This design was run with a modified .lib file in place of the original IHP SG13G2 PDK's. Gate delays, capacitances and power were changed (see the excerpt below), so these are not the results of the original IHP SG13G2. The PDK's .lef, .gds and wire RC files are unchanged.

--- src/rtl/eth_ingress_arbiter.sv ---
// Frame-atomic round-robin arbiter that merges NUM_PORTS AXI-Stream sources
// onto the single ingress port of the ethernet frame parser.
//
// state | meaning
// IDLE  | no frame in flight; pick the next requester circularly from rr_ptr
// BUSY  | granted source passed straight through until its tlast handshake
module eth_ingress_arbiter #(
  parameter int NUM_PORTS  = 4,
  parameter int DATA_WIDTH = 64,
  parameter int CNT_WIDTH  = 16,
  parameter int ID_WIDTH   = $clog2(NUM_PORTS)
) (
  input  logic                            clk,
  input  logic                            rst_n,
  input  logic [NUM_PORTS*DATA_WIDTH-1:0] s_axis_tdata,
  input  logic [NUM_PORTS-1:0]            s_axis_tvalid,
  input  logic [NUM_PORTS-1:0]            s_axis_tlast,
  output logic [NUM_PORTS-1:0]            s_axis_tready,
  output logic [DATA_WIDTH-1:0]           m_axis_tdata,
  output logic                            m_axis_tvalid,
  output logic                            m_axis_tlast,
  input  logic                            m_axis_tready,
  output logic [ID_WIDTH-1:0]             m_axis_tid,
  input  logic [NUM_PORTS-1:0]            port_enable,
  output logic                            busy,
  output logic [NUM_PORTS*CNT_WIDTH-1:0]  frame_count
);

  typedef enum logic {IDLE = 1'b0, BUSY = 1'b1} state_t;

  state_t               state_q, state_d;
  logic [ID_WIDTH-1:0]  grant_q, grant_d;
  logic [ID_WIDTH-1:0]  rr_ptr_q;
  logic [ID_WIDTH-1:0]  pick;
  logic                 pick_vld;
  logic [NUM_PORTS-1:0] req;
  logic                 frame_end;
  logic [CNT_WIDTH-1:0] cnt_q [NUM_PORTS];

  assign req = s_axis_tvalid & port_enable;

  // First requester at or after rr_ptr, wrapping around the port range.
  always_comb begin
    pick     = '0;
    pick_vld = 1'b0;
    for (int k = 0; k < NUM_PORTS; k++) begin
      if (!pick_vld && req[(int'(rr_ptr_q) + k) % NUM_PORTS]) begin
        pick     = ID_WIDTH'((int'(rr_ptr_q) + k) % NUM_PORTS);
        pick_vld = 1'b1;
      end
    end
  end

  always_ff @(posedge clk) begin
    if (!rst_n) begin
      state_q  <= IDLE;
      grant_q  <= '0;
      rr_ptr_q <= '0;
    end else begin
      state_q <= state_d;
      grant_q <= grant_d;
      if (frame_end) begin
        rr_ptr_q <= (grant_q == ID_WIDTH'(NUM_PORTS - 1)) ? '0 : grant_q + 1'b1;
      end
    end
  end

  always_comb begin
    state_d = state_q;
    grant_d = grant_q;
    case (state_q)
      IDLE: begin
        if (pick_vld) begin
          state_d = BUSY;
          grant_d = pick;
        end
      end
      BUSY: begin
        if (frame_end) state_d = IDLE;
      end
    endcase
  end

  // Zero-latency pass-through of the granted source; nothing is buffered.
  always_comb begin
    m_axis_tdata  = '0;
    m_axis_tvalid = 1'b0;
    m_axis_tlast  = 1'b0;
    m_axis_tid    = grant_q;
    s_axis_tready = '0;
    busy          = 1'b0;
    if (state_q == BUSY) begin
      m_axis_tdata           = s_axis_tdata[int'(grant_q)*DATA_WIDTH +: DATA_WIDTH];
      m_axis_tvalid          = s_axis_tvalid[grant_q];
      m_axis_tlast           = s_axis_tlast[grant_q];
      s_axis_tready[grant_q] = m_axis_tready;
      busy                   = 1'b1;
    end
  end

  assign frame_end = busy & m_axis_tvalid & m_axis_tready & m_axis_tlast;

  always_ff @(posedge clk) begin
    if (!rst_n) begin
      for (int i = 0; i < NUM_PORTS; i++) cnt_q[i] <= '0;
    end else if (frame_end && (cnt_q[grant_q] != '1)) begin
      cnt_q[grant_q] <= cnt_q[grant_q] + 1'b1;
    end
  end

  for (genvar i = 0; i < NUM_PORTS; i++) begin : g_cnt
    assign frame_count[i*CNT_WIDTH +: CNT_WIDTH] = cnt_q[i];
  end

endmodule

--- config.mk ---
export PLATFORM = ihp-sg13g2
export DESIGN_NAME = eth_ingress_arbiter
export DESIGN_NICKNAME = d
export VERILOG_FILES = /design/src/rtl/eth_ingress_arbiter.sv
export SDC_FILE = /design/constraint.sdc
export NUM_CORES = 1
export LEC_CHECK = 0
export BUFFER_PORTS_ARGS = -buffer_cell sg13g2_buf_2
export CORE_MARGIN = 20
export CORE_UTILIZATION = 50
export CTS_CLUSTER_DIAMETER = 150
export DETAILED_ROUTE_END_ITERATION = 16
export GPL_TIMING_DRIVEN = 0
export LIB_FILES = /design/modified/sg13g2_stdcell_typ_1p20V_25C.lib
export PLACE_DENSITY = 0.89
export SLEW_MARGIN = 10
export SYNTH_ARGS = -nofsm -noshare
export SYNTH_HDL_FRONTEND = slang
export SYNTH_SLANG_ARGS = --single-unit
--- constraint.sdc ---
create_clock -name clk -period 3.3 [get_ports clk]
set_clock_uncertainty 0.05 [all_clocks]
set_input_delay 0 -clock clk [delete_from_list [all_inputs] [get_ports clk]]
set_output_delay 0 -clock clk [all_outputs]
set_load 0.005 [all_outputs]
--- ihp-sg13g2_excerpts/config.mk ---
# Excerpt of ihp-sg13g2/config.mk
# The design's config.mk overrides what is set with ?=.
export DONT_USE_CELLS += \
sg13g2_lgcp_1 \
sg13g2_sighold \
sg13g2_slgcp_1 \
sg13g2_dfrbp_2
export CORE_MARGIN ?= 17.5
export PLACE_DENSITY ?= 0.65
export MIN_ROUTING_LAYER    ?= Metal2
export MAX_ROUTING_LAYER    ?= Metal5
--- ihp-sg13g2_excerpts/tech.lef ---
# Excerpt of ihp-sg13g2/lef/sg13g2_tech.lef
LAYER Metal1
  TYPE ROUTING ;
  DIRECTION HORIZONTAL ;
  PITCH 0.42 ;
  WIDTH 0.16 ;
END Metal1
LAYER Metal2
  TYPE ROUTING ;
  DIRECTION VERTICAL ;
  PITCH 0.48 ;
  WIDTH 0.20 ;
END Metal2
LAYER Metal3
  TYPE ROUTING ;
  DIRECTION HORIZONTAL ;
  PITCH 0.42 ;
  WIDTH 0.20 ;
END Metal3
LAYER Metal4
  TYPE ROUTING ;
  DIRECTION VERTICAL ;
  PITCH 0.48 ;
  WIDTH 0.20 ;
END Metal4
LAYER Metal5
  TYPE ROUTING ;
  DIRECTION HORIZONTAL ;
  PITCH 0.42 ;
  WIDTH 0.20 ;
END Metal5
# Excerpt of ihp-sg13g2/lef/sg13g2_stdcell.lef
SITE CoreSite
  CLASS CORE ;
  SIZE 0.48 BY 3.78 ;
END CoreSite
--- ihp-sg13g2_excerpts/setRC.tcl ---
# Excerpt of ihp-sg13g2/setRC.tcl
# Resistance in kohm and capacitance in pF, per um of wire. Final timing uses extracted values instead.
set_layer_rc -layer Metal2 -resistance 2.53519E-03 -capacitance 1.69121E-04
set_layer_rc -layer Metal3 -resistance 1.54329E-03 -capacitance 1.82832E-04
set_layer_rc -layer Metal4 -resistance 6.31424E-04 -capacitance 1.66454E-04
set_layer_rc -layer Metal5 -resistance 6.84051E-04 -capacitance 8.57431E-05
set_wire_rc -signal -resistance 2.07259E-03 -capacitance 1.73072E-04
set_wire_rc -clock -resistance 2.48603E-03 -capacitance 1.44812E-04
--- ihp-sg13g2_excerpts/modified/cells.lib ---
/* modified .lib (not the original values) */
/* An excerpt, not the whole library; the values are the modified ones that the flow read. Cells:
   for some kinds of gate, the type with the most instances after synthesis of run 1. Some cells of
   the worst setup path after layout of run 1 are included. Some of that path's arcs have their
   delay table, with only the index points near the path's slews and loads. Where several tables fit
   an arc's edges, the slowest sets its delay; tables that set no delay on this path are left out.
   The other tables are samples, cut to their first index points. Other cells, attributes and tables
   are omitted. */
/* /design/modified/sg13g2_stdcell_typ_1p20V_25C.lib (modified) */
library (sg13g2_stdcell_typ_1p20V_25C) {
  delay_model : table_lookup;
  capacitive_load_unit (1,pf);
  leakage_power_unit : "1pW";
  time_unit : "1ns";
  voltage_unit : "1V";
  nom_voltage : 1.2;
  power_lut_template (POWER_7x7ds1) {
    variable_1 : input_transition_time;
    variable_2 : total_output_net_capacitance;
  }
  lu_table_template (TIMING_DELAY_7x7ds1) {
    variable_1 : input_net_transition;
    variable_2 : total_output_net_capacitance;
  }
  power_lut_template (passive_POWER_7x1ds1) {
    variable_1 : input_transition_time;
  }
  cell (sg13g2_a21oi_1) {
    area : 9.072;
    cell_leakage_power : 241.546;
    pin (Y) {
      direction : "output";
      function : "!((A1*A2)+B1)";
      max_capacitance : 0.3;
      timing () {
        related_pin : "B1";
        timing_sense : negative_unate;
        timing_type : combinational;
        when : "(A1 * !A2)";
        cell_fall (TIMING_DELAY_7x7ds1) {
          index_1 ("0.174, 0.3294");
          index_2 ("0.001, 0.0234");
          values ( \
            "0.0856893, 0.238729", \
            "0.108668, 0.318404" \
          );
        }
      }
    }
    pin (A1) {
      direction : "input";
      capacitance : 0.00271253;
    }
    pin (A2) {
      direction : "input";
      capacitance : 0.00274454;
    }
    pin (B1) {
      direction : "input";
      capacitance : 0.00259046;
    }
  }
  cell (sg13g2_and2_1) {
    area : 9.072;
    cell_leakage_power : 148.619;
    pin (X) {
      direction : "output";
      function : "(A*B)";
      max_capacitance : 0.3;
      timing () {
        related_pin : "A";
        timing_sense : positive_unate;
        timing_type : combinational;
        cell_rise (TIMING_DELAY_7x7ds1) {
          index_1 ("0.0186, 0.0966, 0.174");
          index_2 ("0.001, 0.0234");
          values ( \
            "0.0590048, 0.120223", \
            "0.0876536, 0.149738", \
            "0.106454, 0.169274" \
          );
        }
      }
      internal_power () {
        related_pin : "B";
        rise_power (POWER_7x7ds1) {
          index_1 ("0.0186, 0.0966");
          index_2 ("0.001, 0.0234");
          values ( \
            "0.00588025, 0.00618311", \
            "0.00569473, 0.00596584" \
          );
        }
      }
    }
    pin (A) {
      direction : "input";
      capacitance : 0.00287309;
    }
    pin (B) {
      direction : "input";
      capacitance : 0.00286582;
    }
  }
  cell (sg13g2_buf_1) {
    area : 7.2576;
    cell_leakage_power : 248.213;
    pin (X) {
      direction : "output";
      function : "A";
      max_capacitance : 0.3;
    }
    pin (A) {
      direction : "input";
      capacitance : 0.00210495;
    }
  }
  cell (sg13g2_buf_4) {
    area : 14.5152;
    pin (X) {
      direction : "output";
      function : "A";
      max_capacitance : 1.2;
      timing () {
        related_pin : "A";
        timing_sense : positive_unate;
        timing_type : combinational;
        cell_fall (TIMING_DELAY_7x7ds1) {
          index_1 ("0.0966, 0.174, 0.3294");
          index_2 ("0.001, 0.0936");
          values ( \
            "0.0988466, 0.163404", \
            "0.12328, 0.189903", \
            "0.158048, 0.229466" \
          );
        }
      }
    }
    pin (A) {
      direction : "input";
      capacitance : 0.003443;
    }
  }
  cell (sg13g2_dfrbpq_1) {
    area : 48.9888;
    cell_leakage_power : 724.933;
    pin (Q) {
      direction : "output";
      function : "IQ";
      max_capacitance : 0.3;
      timing () {
        related_pin : "CLK";
        timing_sense : non_unate;
        timing_type : rising_edge;
        cell_rise (TIMING_DELAY_7x7ds1) {
          index_1 ("0.0186, 0.0966, 0.174");
          index_2 ("0.001, 0.0234");
          values ( \
            "0.250099, 0.35449", \
            "0.310213, 0.415523", \
            "0.351283, 0.4564" \
          );
        }
      }
    }
    pin (CLK) {
      direction : "input";
      capacitance : 0.00312974;
      internal_power () {
        rise_power (passive_POWER_7x1ds1) {
          index_1 ("0.0186, 0.0966");
          values ( \
            "0.00806416, 0.00778216" \
          );
        }
      }
    }
    pin (D) {
      direction : "input";
      capacitance : 0.00160417;
    }
    pin (RESET_B) {
      direction : "input";
      capacitance : 0.00574793;
    }
    ff (IQ,IQN) {
      clear : "RESET_B'";
      clocked_on : "CLK";
      next_state : "D";
    }
  }
  cell (sg13g2_inv_1) {
    area : 5.4432;
    cell_leakage_power : 125.376;
    pin (Y) {
      direction : "output";
      function : "!(A)";
      max_capacitance : 0.3;
      timing () {
        related_pin : "A";
        timing_sense : negative_unate;
        timing_type : combinational;
        cell_rise (TIMING_DELAY_7x7ds1) {
          index_1 ("0.0186, 0.0966, 0.174");
          index_2 ("0.001, 0.0234");
          values ( \
            "0.0302301, 0.124798", \
            "0.0585551, 0.187247", \
            "0.0727052, 0.236714" \
          );
        }
      }
    }
    pin (A) {
      direction : "input";
      capacitance : 0.0026954;
    }
  }
  cell (sg13g2_mux4_1) {
    area : 38.1024;
    cell_leakage_power : 841.605;
    pin (X) {
      direction : "output";
      function : "(A0*(!S0*!S1))+(A1*(S0*!S1))+(A2*(!S0*S1))+(A3*(S0*S1))";
      max_capacitance : 0.3;
      timing () {
        related_pin : "S0";
        timing_sense : positive_unate;
        timing_type : combinational;
        when : "(!A2 * A3 * S1)";
        cell_rise (TIMING_DELAY_7x7ds1) {
          index_1 ("0.174, 0.3294, 0.6408");
          index_2 ("0.001, 0.0234");
          values ( \
            "0.245709, 0.35381", \
            "0.302509, 0.415808", \
            "0.385536, 0.509002" \
          );
        }
      }
      internal_power () {
        related_pin : "S1";
        rise_power (POWER_7x7ds1) {
          index_1 ("0.0186, 0.0966");
          index_2 ("0.001, 0.0234");
          values ( \
            "0.00691592, 0.00719417", \
            "0.00718878, 0.00752581" \
          );
        }
      }
    }
    pin (A0) {
      direction : "input";
      capacitance : 0.00275458;
    }
    pin (A1) {
      direction : "input";
      capacitance : 0.00273214;
    }
    pin (A2) {
      direction : "input";
      capacitance : 0.00275324;
    }
    pin (A3) {
      direction : "input";
      capacitance : 0.00281438;
    }
    pin (S0) {
      direction : "input";
      capacitance : 0.00816629;
    }
    pin (S1) {
      direction : "input";
      capacitance : 0.00496787;
    }
  }
  cell (sg13g2_nand2_1) {
    area : 7.2576;
    cell_leakage_power : 138.93;
    pin (Y) {
      direction : "output";
      function : "!(A*B)";
      max_capacitance : 0.3;
    }
    pin (A) {
      direction : "input";
      capacitance : 0.00277049;
    }
    pin (B) {
      direction : "input";
      capacitance : 0.002859;
    }
  }
  cell (sg13g2_nand4_1) {
    area : 10.8864;
    pin (Y) {
      direction : "output";
      function : "!(A*B*C*D)";
      max_capacitance : 0.3;
      timing () {
        related_pin : "C";
        timing_sense : negative_unate;
        timing_type : combinational;
        cell_fall (TIMING_DELAY_7x7ds1) {
          index_1 ("0.0186, 0.0966, 0.174");
          index_2 ("0.001, 0.0234");
          values ( \
            "0.116409, 0.377958", \
            "0.154115, 0.42204", \
            "0.180462, 0.46036" \
          );
        }
      }
    }
    pin (A) {
      direction : "input";
      capacitance : 0.00275619;
    }
    pin (B) {
      direction : "input";
      capacitance : 0.00288993;
    }
    pin (C) {
      direction : "input";
      capacitance : 0.00290791;
    }
    pin (D) {
      direction : "input";
      capacitance : 0.00287937;
    }
  }
  cell (sg13g2_nor2_1) {
    area : 7.2576;
    cell_leakage_power : 120.239;
    pin (Y) {
      direction : "output";
      function : "!(A+B)";
      max_capacitance : 0.3;
    }
    pin (A) {
      direction : "input";
      capacitance : 0.00352719;
    }
    pin (B) {
      direction : "input";
      capacitance : 0.00338611;
    }
  }
  cell (sg13g2_nor4_2) {
    area : 21.7728;
    pin (Y) {
      direction : "output";
      function : "!(A+B+C+D)";
      max_capacitance : 0.6;
      timing () {
        related_pin : "A";
        timing_sense : negative_unate;
        timing_type : combinational;
        cell_rise (TIMING_DELAY_7x7ds1) {
          index_1 ("0.0966, 0.174");
          index_2 ("0.001, 0.0468");
          values ( \
            "0.150326, 0.453332", \
            "0.168645, 0.474819" \
          );
        }
      }
    }
    pin (A) {
      direction : "input";
      capacitance : 0.0066803;
    }
    pin (B) {
      direction : "input";
      capacitance : 0.00663191;
    }
    pin (C) {
      direction : "input";
      capacitance : 0.00657959;
    }
    pin (D) {
      direction : "input";
      capacitance : 0.00641941;
    }
  }
  cell (sg13g2_o21ai_1) {
    area : 9.072;
    cell_leakage_power : 146.902;
    pin (Y) {
      direction : "output";
      function : "!((A1+A2)*B1)";
      max_capacitance : 0.3;
      timing () {
        related_pin : "A1";
        timing_sense : negative_unate;
        timing_type : combinational;
        cell_rise (TIMING_DELAY_7x7ds1) {
          index_1 ("0.0186, 0.0966");
          index_2 ("0.001, 0.0234");
          values ( \
            "0.111625, 0.373457", \
            "0.159232, 0.427573" \
          );
        }
      }
    }
    pin (A1) {
      direction : "input";
      capacitance : 0.00313554;
    }
    pin (A2) {
      direction : "input";
      capacitance : 0.00310676;
    }
    pin (B1) {
      direction : "input";
      capacitance : 0.00298496;
    }
  }
  cell (sg13g2_or2_1) {
    area : 9.072;
    cell_leakage_power : 232.088;
    pin (X) {
      direction : "output";
      function : "(A+B)";
      max_capacitance : 0.3;
      timing () {
        related_pin : "A";
        timing_sense : positive_unate;
        timing_type : combinational;
        cell_rise (TIMING_DELAY_7x7ds1) {
          index_1 ("0.0186, 0.0966");
          index_2 ("0.001, 0.0234, 0.039");
          values ( \
            "0.0682037, 0.148033, 0.200587", \
            "0.113172, 0.193634, 0.246252" \
          );
        }
      }
    }
    pin (A) {
      direction : "input";
      capacitance : 0.0025675;
    }
    pin (B) {
      direction : "input";
      capacitance : 0.002389;
    }
  }
  cell (sg13g2_tiehi) {
    area : 7.2576;
    cell_leakage_power : 124.842;
    pin (L_HI) {
      direction : "output";
      function : "1";
    }
  }
  cell (sg13g2_xnor2_1) {
    area : 14.5152;
    cell_leakage_power : 255.145;
    pin (Y) {
      direction : "output";
      function : "!(A^B)";
      max_capacitance : 0.3;
      timing () {
        related_pin : "A";
        timing_sense : non_unate;
        timing_type : combinational;
        cell_rise (TIMING_DELAY_7x7ds1) {
          index_1 ("0.0186, 0.0966, 0.174");
          index_2 ("0.001, 0.0234");
          values ( \
            "0.0739787, 0.253524", \
            "0.111435, 0.297273", \
            "0.134704, 0.335059" \
          );
        }
      }
    }
    pin (A) {
      direction : "input";
      capacitance : 0.00455365;
    }
    pin (B) {
      direction : "input";
      capacitance : 0.00412153;
    }
  }
}
Results with the modified .lib:
The excerpt's cells in the synthesized netlist of run 1
{"cell": "and2_1", "count": 101, "total_area_um2": 916.3}
{"cell": "mux4_1", "count": 82, "total_area_um2": 3124.4}
{"cell": "dfrbpq_1", "count": 71, "total_area_um2": 3478.2}
{"cell": "o21ai_1", "count": 52, "total_area_um2": 471.7}
{"cell": "nand2_1", "count": 50, "total_area_um2": 362.9}
{"cell": "buf_1", "count": 32, "total_area_um2": 232.2}
{"cell": "a21oi_1", "count": 21, "total_area_um2": 190.5}
{"cell": "nor2_1", "count": 16, "total_area_um2": 116.1}
{"cell": "inv_1", "count": 14, "total_area_um2": 76.2}
{"cell": "buf_4", "count": 9, "total_area_um2": 130.6}
{"cell": "xnor2_1", "count": 6, "total_area_um2": 87.1}
{"cell": "nand4_1", "count": 5, "total_area_um2": 54.4}
{"cell": "nor4_2", "count": 2, "total_area_um2": 43.5}
{"cell": "or2_1", "count": 1, "total_area_um2": 9.1}
{"cell": "tiehi", "count": 1, "total_area_um2": 7.3}
{"cell": "other types (17)", "count": 87, "total_area_um2": 1183.0}
{"cell": "total", "count": 550, "total_area_um2": 10483.6}

Worst setup path after layout of run 1, arc by arc
With extracted wires. A load is pins plus wire; the timer also models wire resistance, so a delay can differ from the table's value at that load.
{"block": "layout_path_start", "path_kind": "reg-to-reg", "launch_clock_arrival_ns": 0.2774}
{"cell": "dfrbpq_1", "arc": "CLK to Q", "edges": "rise to rise", "input_wire_delay_ns": 0.0000, "in_slew_ns": 0.0283, "load_pF": 0.0210, "arc_delay_ns": 0.3504}
{"cell": "buf_16", "arc": "A to X", "edges": "rise to rise", "input_wire_delay_ns": 0.0004, "in_slew_ns": 0.1476, "load_pF": 0.0225, "arc_delay_ns": 0.1129}
{"cell": "buf_4", "arc": "A to X", "edges": "rise to rise", "input_wire_delay_ns": 0.0002, "in_slew_ns": 0.0256, "load_pF": 0.1202, "arc_delay_ns": 0.1657}
{"cell": "buf_16", "arc": "A to X", "edges": "rise to rise", "input_wire_delay_ns": 0.0006, "in_slew_ns": 0.1299, "load_pF": 0.0328, "arc_delay_ns": 0.1094}
{"cell": "buf_2", "arc": "A to X", "edges": "rise to rise", "input_wire_delay_ns": 0.0001, "in_slew_ns": 0.0269, "load_pF": 0.0956, "arc_delay_ns": 0.1955}
{"cell": "mux4_1", "arc": "S0 to X", "edges": "rise to rise", "input_wire_delay_ns": 0.0025, "in_slew_ns": 0.1981, "load_pF": 0.0106, "arc_delay_ns": 0.3012}
{"cell": "nand4_1", "arc": "C to Y", "edges": "rise to fall", "input_wire_delay_ns": 0.0001, "in_slew_ns": 0.0866, "load_pF": 0.0032, "arc_delay_ns": 0.1750}
{"cell": "buf_1", "arc": "A to X", "edges": "fall to fall", "input_wire_delay_ns": 0.0000, "in_slew_ns": 0.1335, "load_pF": 0.0301, "arc_delay_ns": 0.1652}
{"cell": "buf_4", "arc": "A to X", "edges": "fall to fall", "input_wire_delay_ns": 0.0004, "in_slew_ns": 0.0987, "load_pF": 0.0222, "arc_delay_ns": 0.1142}
{"cell": "buf_1", "arc": "A to X", "edges": "fall to fall", "input_wire_delay_ns": 0.0003, "in_slew_ns": 0.0328, "load_pF": 0.0520, "arc_delay_ns": 0.1757}
{"cell": "nor4_2", "arc": "A to Y", "edges": "fall to rise", "input_wire_delay_ns": 0.0006, "in_slew_ns": 0.1634, "load_pF": 0.0106, "arc_delay_ns": 0.2299}
{"cell": "mux2_2", "arc": "S to X", "edges": "rise to fall", "input_wire_delay_ns": 0.0002, "in_slew_ns": 0.1721, "load_pF": 0.0192, "arc_delay_ns": 0.3212}
{"cell": "o21ai_1", "arc": "A1 to Y", "edges": "fall to rise", "input_wire_delay_ns": 0.0002, "in_slew_ns": 0.0807, "load_pF": 0.0130, "arc_delay_ns": 0.2930}
{"cell": "a21oi_1", "arc": "B1 to Y", "edges": "rise to fall", "input_wire_delay_ns": 0.0003, "in_slew_ns": 0.3292, "load_pF": 0.0070, "arc_delay_ns": 0.1647}
{"block": "layout_capture", "arrival_time_ns": 3.1575, "required_ns": 3.2760, "setup_slack_ns": 0.1185}

Results with the modified .lib:
==> reports/results.env, run 1 <==
STATUS='complete, but fails checks'
FAILING_CHECKS='fanout limit'
AVGVIACOUNTPERCELL=6.21
PLACEMENT.IO_BUFFERS=406
NUMCLOCKSINKS=71
WORST_SLACK_PS=118
CRIT_PATH_MAX_FANOUT=8
R2R_END='cnt_q[3][13]'
FINALHOLDVIOLATIONS=0
CORE_REGION_AREA_MM2=0.0202
DRT_ITER0_DRC=553
YS.FLOP_TYPE='dfrbpq_1'
CRITICAL_PATH.ENDPOINT_TYPE='flip-flop'
POST_SYN_INSTANCES=550
FINALCRITPERIODSHARE=0.964
N_FILL_CELL=817
DATA_ARRIVAL_TIME_OF_THE_CRITICAL_PATH_PS=3160
POWER_SWITCHING_uW=567
WL_METAL3_UM=19600
TIMING_MAX_TRANSITION_VIOLATIONS_FINAL=0
WORST_SLEW_MARGIN_REL=0.832
SETUP_CRIT_PATH_KIND='flip-flop to flip-flop'
FIRST_GLOBAL_VIAS=6745
FANOUT_VIOLATIONS=1
WHS_ENDPOINT='cnt_q[1][6]'
CTS-ROOT-BUF='buf_8'
DIE_HEIGHT_UM=185
CTS_BUFFER_DEPTH=2
WL_METAL2_UM=21000
SYNTHESIS.AREA_MM2=0.0105
WORST_SETUP_HOLD_PATH_CLK_SLEW_PS=30
REG2REG_SETUP_SLACK_PS=120
GRT_SETUP_UNREPAIRED='false'
FRACTION_OF_THE_YOSYS_AREA_TAKEN_BY_SEQUENTIAL_CELLS=0.332
PLACEDINSTANCEAREA_MM2=0.0150
NUMPLACEDINSTANCES=1072
SYNTH-SEQ-CELLS=71
CHIP_WIDTH_UM=185
HOLD_START='rst_n'
POWER.DENSITY_CELL_AREA_mW_PER_MM2=179
CPLARGESTDELAYFAMILY='buffers and inverters'
DETAILEDPLACEMENTHPWL_UM=38500
CTS_BUFFERS=17
FIN_TNS_SETUP_PS=0
PIN_COUNT=408
VDD_IR_DROP_MAX_mV=2.82
AVGSYNTHCELLAREA_UM2=19.1
P_TOTAL_mW=2.85
MULTI_INPUT_COMB_AREA_MM2=0.00632
SLOWEST_STAGE='dfrbpq_1'
POSTCTSHOLDBUFS=0
HOLD_DEPTH=4
TIMING.CRITICAL_PATH.BUF_INV=7
SWSHARE=0.199
DRCVIOLATIONCOUNT=0
CLOCK_POWER_SHARE=0.472
POST_ROUTE_CELLS_DRIVE_ABOVE_1_SHARE=0.424
DESIGN.FINAL.NETS=1364
CRITICAL_PATH.STARTPOINT_TYPE='flip-flop'
CLOCK_LATENCY_PS=280
FLOORPLAN.ROWS=37
POST-PLACE-WS_PS=-221
ANT_NETS=0
CTS-HTREE-LEVELS=4
TRITONCTS_CLOCK_TREE='done'
ROUTE.FINAL.WIRE_LENGTH_UM=45200
P_LEAK_nW=819
GRT_ANTENNA_BEFORE_REPAIR=0
CRIT_CHAIN='buf_16 -> buf_4 -> buf_16 -> buf_2 -> mux4_1 -> nand4_1 -> buf_1 -> buf_4 -> buf_1 -> nor4_2 -> mux2_2 -> o21ai_1 -> a21oi_1'
AREA.GROWTH.SYNTH_TO_FINAL_PCT=51.9
CRITICAL_PATH_REQUIRED_PS=3280
FLOORPLAN.DIE_AREA_MM2=0.0342
METAL4WIRELENGTH_UM=4050
CRITICAL_PATH.MAX_STAGE_DELAY_PS=350
CELLINTERNALPOWER_mW=2.28
VIAS=6834
FMAX_MHz=314
FF_LATCH_AREA_MM2=0.00348
WORST-SLEW-PIN-TRANSITION_PS=422
TAP_CELLS=0
NUM_ANTENNA_CELLS=0
SETUP_VIOL=0
MAX-CAP-VIOLATIONS=0
GRT_OVERFLOW_TOTAL=0
COUNT_OF_DIFFERENT_CELL_MASTERS_AFTER_SYNTHESIS=32
LAYOUT_MIN_CYCLE_TIME_PS=3180
GRT_START_MAX_NET_PINS=17
PWR-SHARE-COMB=0.224
GRT.TOTAL_USAGE=0.172
MIN-DELAY-PATH-CLASS='input port to flip-flop'
SHARE_SEQ_OF_TOTAL_POWER=0.305
POST_DRT_WL_PER_CELL_UM=41.1
GP_CONGESTION=0.689
FINAL_CELLS=1100
SYNTH.YOSYS.WARNINGS=1
R2R_CELLS=13
DRTPASS1ITERATIONS=8
INITIAL_UTILIZATION=0.519
FINALINSTANCEAREA_MM2=0.0159
GLOBAL_ROUTE_WIRE_LENGTH_BEFORE_REPAIR_UM=61400
==> per-layer routing <==
metal   track usage  part of all wire
Metal5      0.00643             0.012
Metal2        0.415              0.46
Metal4       0.0255             0.090
Metal3        0.261              0.43
==> power groups by stage <==
stage | logic [mW] | clock network (mW) | registers (mW)
3_5_place_dp | 0.622 | 0 | 0.874
5_1_grt | 0.665 | 1.38 | 0.867
3_3_place_gp | 0.583 | 0 | 0.874
2_1_floorplan | 0.324 | 0 | 0.873
6_report | 0.636 | 1.34 | 0.867
4_1_cts | 0.626 | 1.35 | 0.867
==> synth_stat cells (4+ instances only) <==
library cell | n | share of area
and2_1 | 101 | 0.087
mux4_1 | 82 | 0.30
dfrbpq_1 | 71 | 0.33
o21ai_1 | 52 | 0.045
nand2_1 | 50 | 0.035
buf_1 | 32 | 0.022
a21oi_1 | 21 | 0.018
mux2_1 | 21 | 0.036
nor2_1 | 16 | 0.011
inv_1 | 14 | 0.0073
nor2b_1 | 12 | 0.010
nand3_1 | 10 | 0.0087
buf_4 | 9 | 0.012
nor3_1 | 8 | 0.0069
xnor2_1 | 6 | 0.0083
xor2_1 | 6 | 0.0083
nand4_1 | 5 | 0.0052
buf_2 | 4 | 0.0035
buf_8 | 4 | 0.0090
inv_2 | 4 | 0.0028
nand3b_1 | 4 | 0.0048
==> worst register-to-register path: stages, from the launching register on <==
cell and delay [ps]:
dfrbpq_1 350, buf_16 110, buf_4 170, buf_16 110
buf_2 200, mux4_1 300, nand4_1 180, buf_1 170
buf_4 110, buf_1 180, nor4_2 230, mux2_2 320
o21ai_1 290, a21oi_1 170
==> cells in the final DEF, fill, tap and decap left out, drive strengths merged <==
master	count
nand4	5
nor3	8
nor2	19
dfrbpq	71
mux4	82
tiehi	71
a21oi	21
xnor2	6
o21ai	52
a21o	2
and2	101
inv	18
nand3b	4
nand3	10
xor2	6
or2	1
nand2b	3
nor4	3
a221oi	1
a22oi	1
nor2b	12
buf	531
mux2	22
nand2	50
==> cell type report <==
| type | instances | area share |
|---|---|---|
| repair buffers | 454 | 0.254 |
| plain buffers | 51 | 0.0367 |
| tie cells | 71 | 0.0324 |
| inverters | 18 | 0.00661 |
| flip-flops and latches | 71 | 0.218 |
| multi-input cells | 409 | 0.397 |
| clock buffers | 26 | 0.0553 |
==> per-stage QoR <==
| step | utilization | hold WS, ps |
|---|---|---|
| 6_report | 0.788 | 131 |
| 5_1_grt | 0.788 | 130 |
| 4_1_cts | 0.787 | 98.2 |
| 3_5_place_dp | 0.743 | 250 |
| 3_3_place_gp | 0.726 | 243 |
| 2_1_floorplan | - | 53.2 |
==> timing repair <==
action	CTS	global route
setup buffers	2	0
endpoints found under the hold margin	0	0
setup endpoints to repair	59	3
pin swaps	1	1
resized for setup	2	3
==> worst max-delay path by stage <==
stage	cells after the start	from	slack [ps]	to
final	13	flip-flop	120	cnt_q[3][13]
after global routing	13	flip-flop	40	cnt_q[3][13]
after CTS	13	flip-flop	30	cnt_q[3][13]
after detailed placement	14	flip-flop	-220	cnt_q[3][3]
after global placement	8	flip-flop	880	cnt_q[0][5]
after floorplan	10	flip-flop	1160	cnt_q[0][13]
==> registers in the layout (all words and copies together) (netlist names), named ones only <==
signal	flops
cnt_q	64
m_axis_tid	2
rr_ptr_q	2
state_q	1
==> logic make-up after synthesis <==
| logic type | count (synthesis) | synth area share |
|---|---|---|
| simple gates | 216 | 0.181 |
| mux | 104 | 0.336 |
| compound gates | 77 | 0.0680 |
| flops | 71 | 0.332 |
| buf+inv | 69 | 0.0658 |
| xor+xnor | 12 | 0.0166 |
| other cells | 1 | 0.000692 |
(Power assumes the default switching activity.)
==> run 2: changes to the inputs <==
--- a/config.mk
+++ b/config.mk
@@ -8,7 +8,9 @@
 export BUFFER_PORTS_ARGS = -buffer_cell sg13g2_buf_2
 export CORE_MARGIN = 20
 export CORE_UTILIZATION = 50
+export CTS_BUF_LIST = sg13g2_buf_4
 export CTS_CLUSTER_DIAMETER = 150
+export CTS_CLUSTER_SIZE = 6
 export DETAILED_ROUTE_END_ITERATION = 16
 export GPL_TIMING_DRIVEN = 0
 export LIB_FILES = /design/modified/sg13g2_stdcell_typ_1p20V_25C.lib
Results with the modified .lib:
==> reports/results.env, run 2 (synthesis gave the netlist of run 1 again) <==
STATUS='complete, but fails checks'
FAILING_CHECKS='fanout limit'
FF_LATCH_AREA_MM2=0.00348
DESIGN.FINAL.NETS=1365
FINALINSTANCEAREA_MM2=0.0154
INITIAL_UTILIZATION=0.519
GLOBAL_ROUTE_WIRE_LENGTH_BEFORE_REPAIR_UM=59600
MAX-CAP-VIOLATIONS=0
CTS-HTREE-LEVELS=4
ANT_NETS=0
NUMCLOCKSINKS=71
REG2REG_SETUP_SLACK_PS=110
DRTPASS1ITERATIONS=5
LAYOUT_COMMONEST_CELL='buf_2'
WORST_SLEW_MARGIN_REL=0.833
FINALCRITPERIODSHARE=0.966
POWER.DENSITY_CELL_AREA_mW_PER_MM2=135
FANOUT_VIOLATIONS=1
CRITICAL_PATH.STARTPOINT_TYPE='flip-flop'
FIN_WORST_HOLD_SLACK_PS=101
CORE_REGION_AREA_MM2=0.0202
P_TOTAL_mW=2.08
CRITICAL_PATH.ENDPOINT_TYPE='flip-flop'
POWER_SWITCHING_uW=480
WHS_ENDPOINT='cnt_q[1][6]'
FLOORPLAN.ROWS=37
FLOORPLAN.DIE_AREA_MM2=0.0342
AREA.GROWTH.SYNTH_TO_FINAL_PCT=47.0
FINALHOLDVIOLATIONS=0
CTS_BUFFERS=17
AVGVIACOUNTPERCELL=6.07
MULTI_INPUT_COMB_AREA_MM2=0.00631
GP_CONGESTION=0.689
WORST_SETUP_HOLD_PATH_CLK_SLEW_PS=50
GRT_OVERFLOW_TOTAL=0
WORST-SLEW-PIN-TRANSITION_PS=418
PLACEDINSTANCEAREA_MM2=0.0150
N_FILL_CELL=872
VIAS=6684
TRITONCTS_CLOCK_TREE='done'
DRCVIOLATIONCOUNT=0
ROUTE.FINAL.WIRE_LENGTH_UM=43800
LAYOUT_MIN_CYCLE_TIME_PS=3190
GRT.TOTAL_USAGE=0.167
PIN_COUNT=408
FIRST_GLOBAL_VIAS=6627
SETUP_CRIT_PATH_KIND='flip-flop to flip-flop'
NUMPLACEDINSTANCES=1072
PLACEMENT.IO_BUFFERS=406
LARGEST_REGISTER_FFS=64
SETUP_VIOL=0
POST_ROUTE_CELLS_DRIVE_ABOVE_1_SHARE=0.422
DATA_ARRIVAL_TIME_OF_THE_CRITICAL_PATH_PS=3190
VDD_IR_DROP_MAX_mV=1.70
GRT_ANTENNA_BEFORE_REPAIR=0
CHIP_WIDTH_UM=185
FINAL_CORE_UTILIZATION=0.763
POST-PLACE-WS_PS=-221
P_LEAK_nW=840
FINAL_CELLS=1101
R2R_CELLS=13
FINAL_CELL_MIX='buf_2 (414), and2_1 (101), mux4_1 (82)'
CLOCK_LATENCY_PS=280
NUM_ANTENNA_CELLS=0
TIMING_MAX_TRANSITION_VIOLATIONS_FINAL=0
REGMOSTFLOPS='cnt_q'
GRT_START_MAX_NET_PINS=17
PWR-SHARE-COMB=0.304
CRIT_PATH_MAX_FANOUT=8
TAP_CELLS=0
DETAILEDPLACEMENTHPWL_UM=38500
SWSHARE=0.231
HOLD_DEPTH=4
MIN-DELAY-PATH-CLASS='input port to flip-flop'
CTS-ROOT-BUF='buf_4'
POSTCTSHOLDBUFS=0
FIN_TNS_SETUP_PS=0
DRT_ITER0_DRC=509
FMAX_MHz=314
CTS_BUFFER_DEPTH=2
SHARE_SEQ_OF_TOTAL_POWER=0.415
DIE_HEIGHT_UM=185
WORST_SLACK_PS=112
R2R_END='cnt_q[3][13]'
HOLD_START='rst_n'
POST_DRT_WL_PER_CELL_UM=39.8
CLOCK_POWER_SHARE=0.280
CRITICAL_PATH_REQUIRED_PS=3310
CELLINTERNALPOWER_mW=1.60
-- run 2: changes by cell type in the layout (fill, tap and decap cells not counted), sizes merged --
cell / delta
buf: +1
-- run 2: worst max-delay path, cell delays in order, from the launching register on --
cell and delay (ps):
dfrbpq_1 370, buf_16 110, buf_2 220, buf_16 140
buf_2 190, mux4_1 300, nand4_1 170, buf_1 150
buf_4 110, buf_1 170, nor4_1 300, mux2_2 340
o21ai_1 220, a21oi_1 120
-- run 2: how the worst max path moves through the flow --
stage          cells after the start  slack [ps]           end       from
6_report                          13         110  cnt_q[3][13]  flip-flop
5_1_grt                           14         -10   cnt_q[3][1]  flip-flop
4_1_cts                           14          20   cnt_q[3][1]  flip-flop
3_5_place_dp                      14        -220   cnt_q[3][3]  flip-flop
3_3_place_gp                       8         880   cnt_q[0][5]  flip-flop
2_1_floorplan                     10        1160  cnt_q[0][13]  flip-flop
-- run 2: timing repair --
action / CTS / global route
setup buffers: 0 / 3
pin swaps: 0 / 1
gates resized for setup: 2 / 1
hold endpoints to repair: 0 / 0
setup endpoints to repair: 52 / 9
-- run 2: power by group through the flow --
stage                     combinational, mW  clock, mW  sequential, mW
final                                 0.633      0.583           0.863
after global routing                  0.662      0.622           0.863
after CTS                             0.624      0.584           0.863
after detailed placement              0.622          0           0.874
after global placement                0.583          0           0.874
after floorplan                       0.324          0           0.873
-- run 2: metal layers --
metal   vias to the layer above  GRT usage  routed length [µm]
Metal3                      388      0.257               19300
Metal4                       22     0.0231                3550
Metal1                     3167          -                   -
Metal5                        -    0.00643                 462
Metal2                     3107      0.398               20400
-- run 2: area by class of cell --
cell class,instances,share of cell area
Tie cell,71,0.0334
Buffer,51,0.0379
Timing Repair Buffer,455,0.262
Clock buffer,26,0.0245
Inverter,18,0.00683
Sequential cell,71,0.226
Multi-Input combinational cell,409,0.409
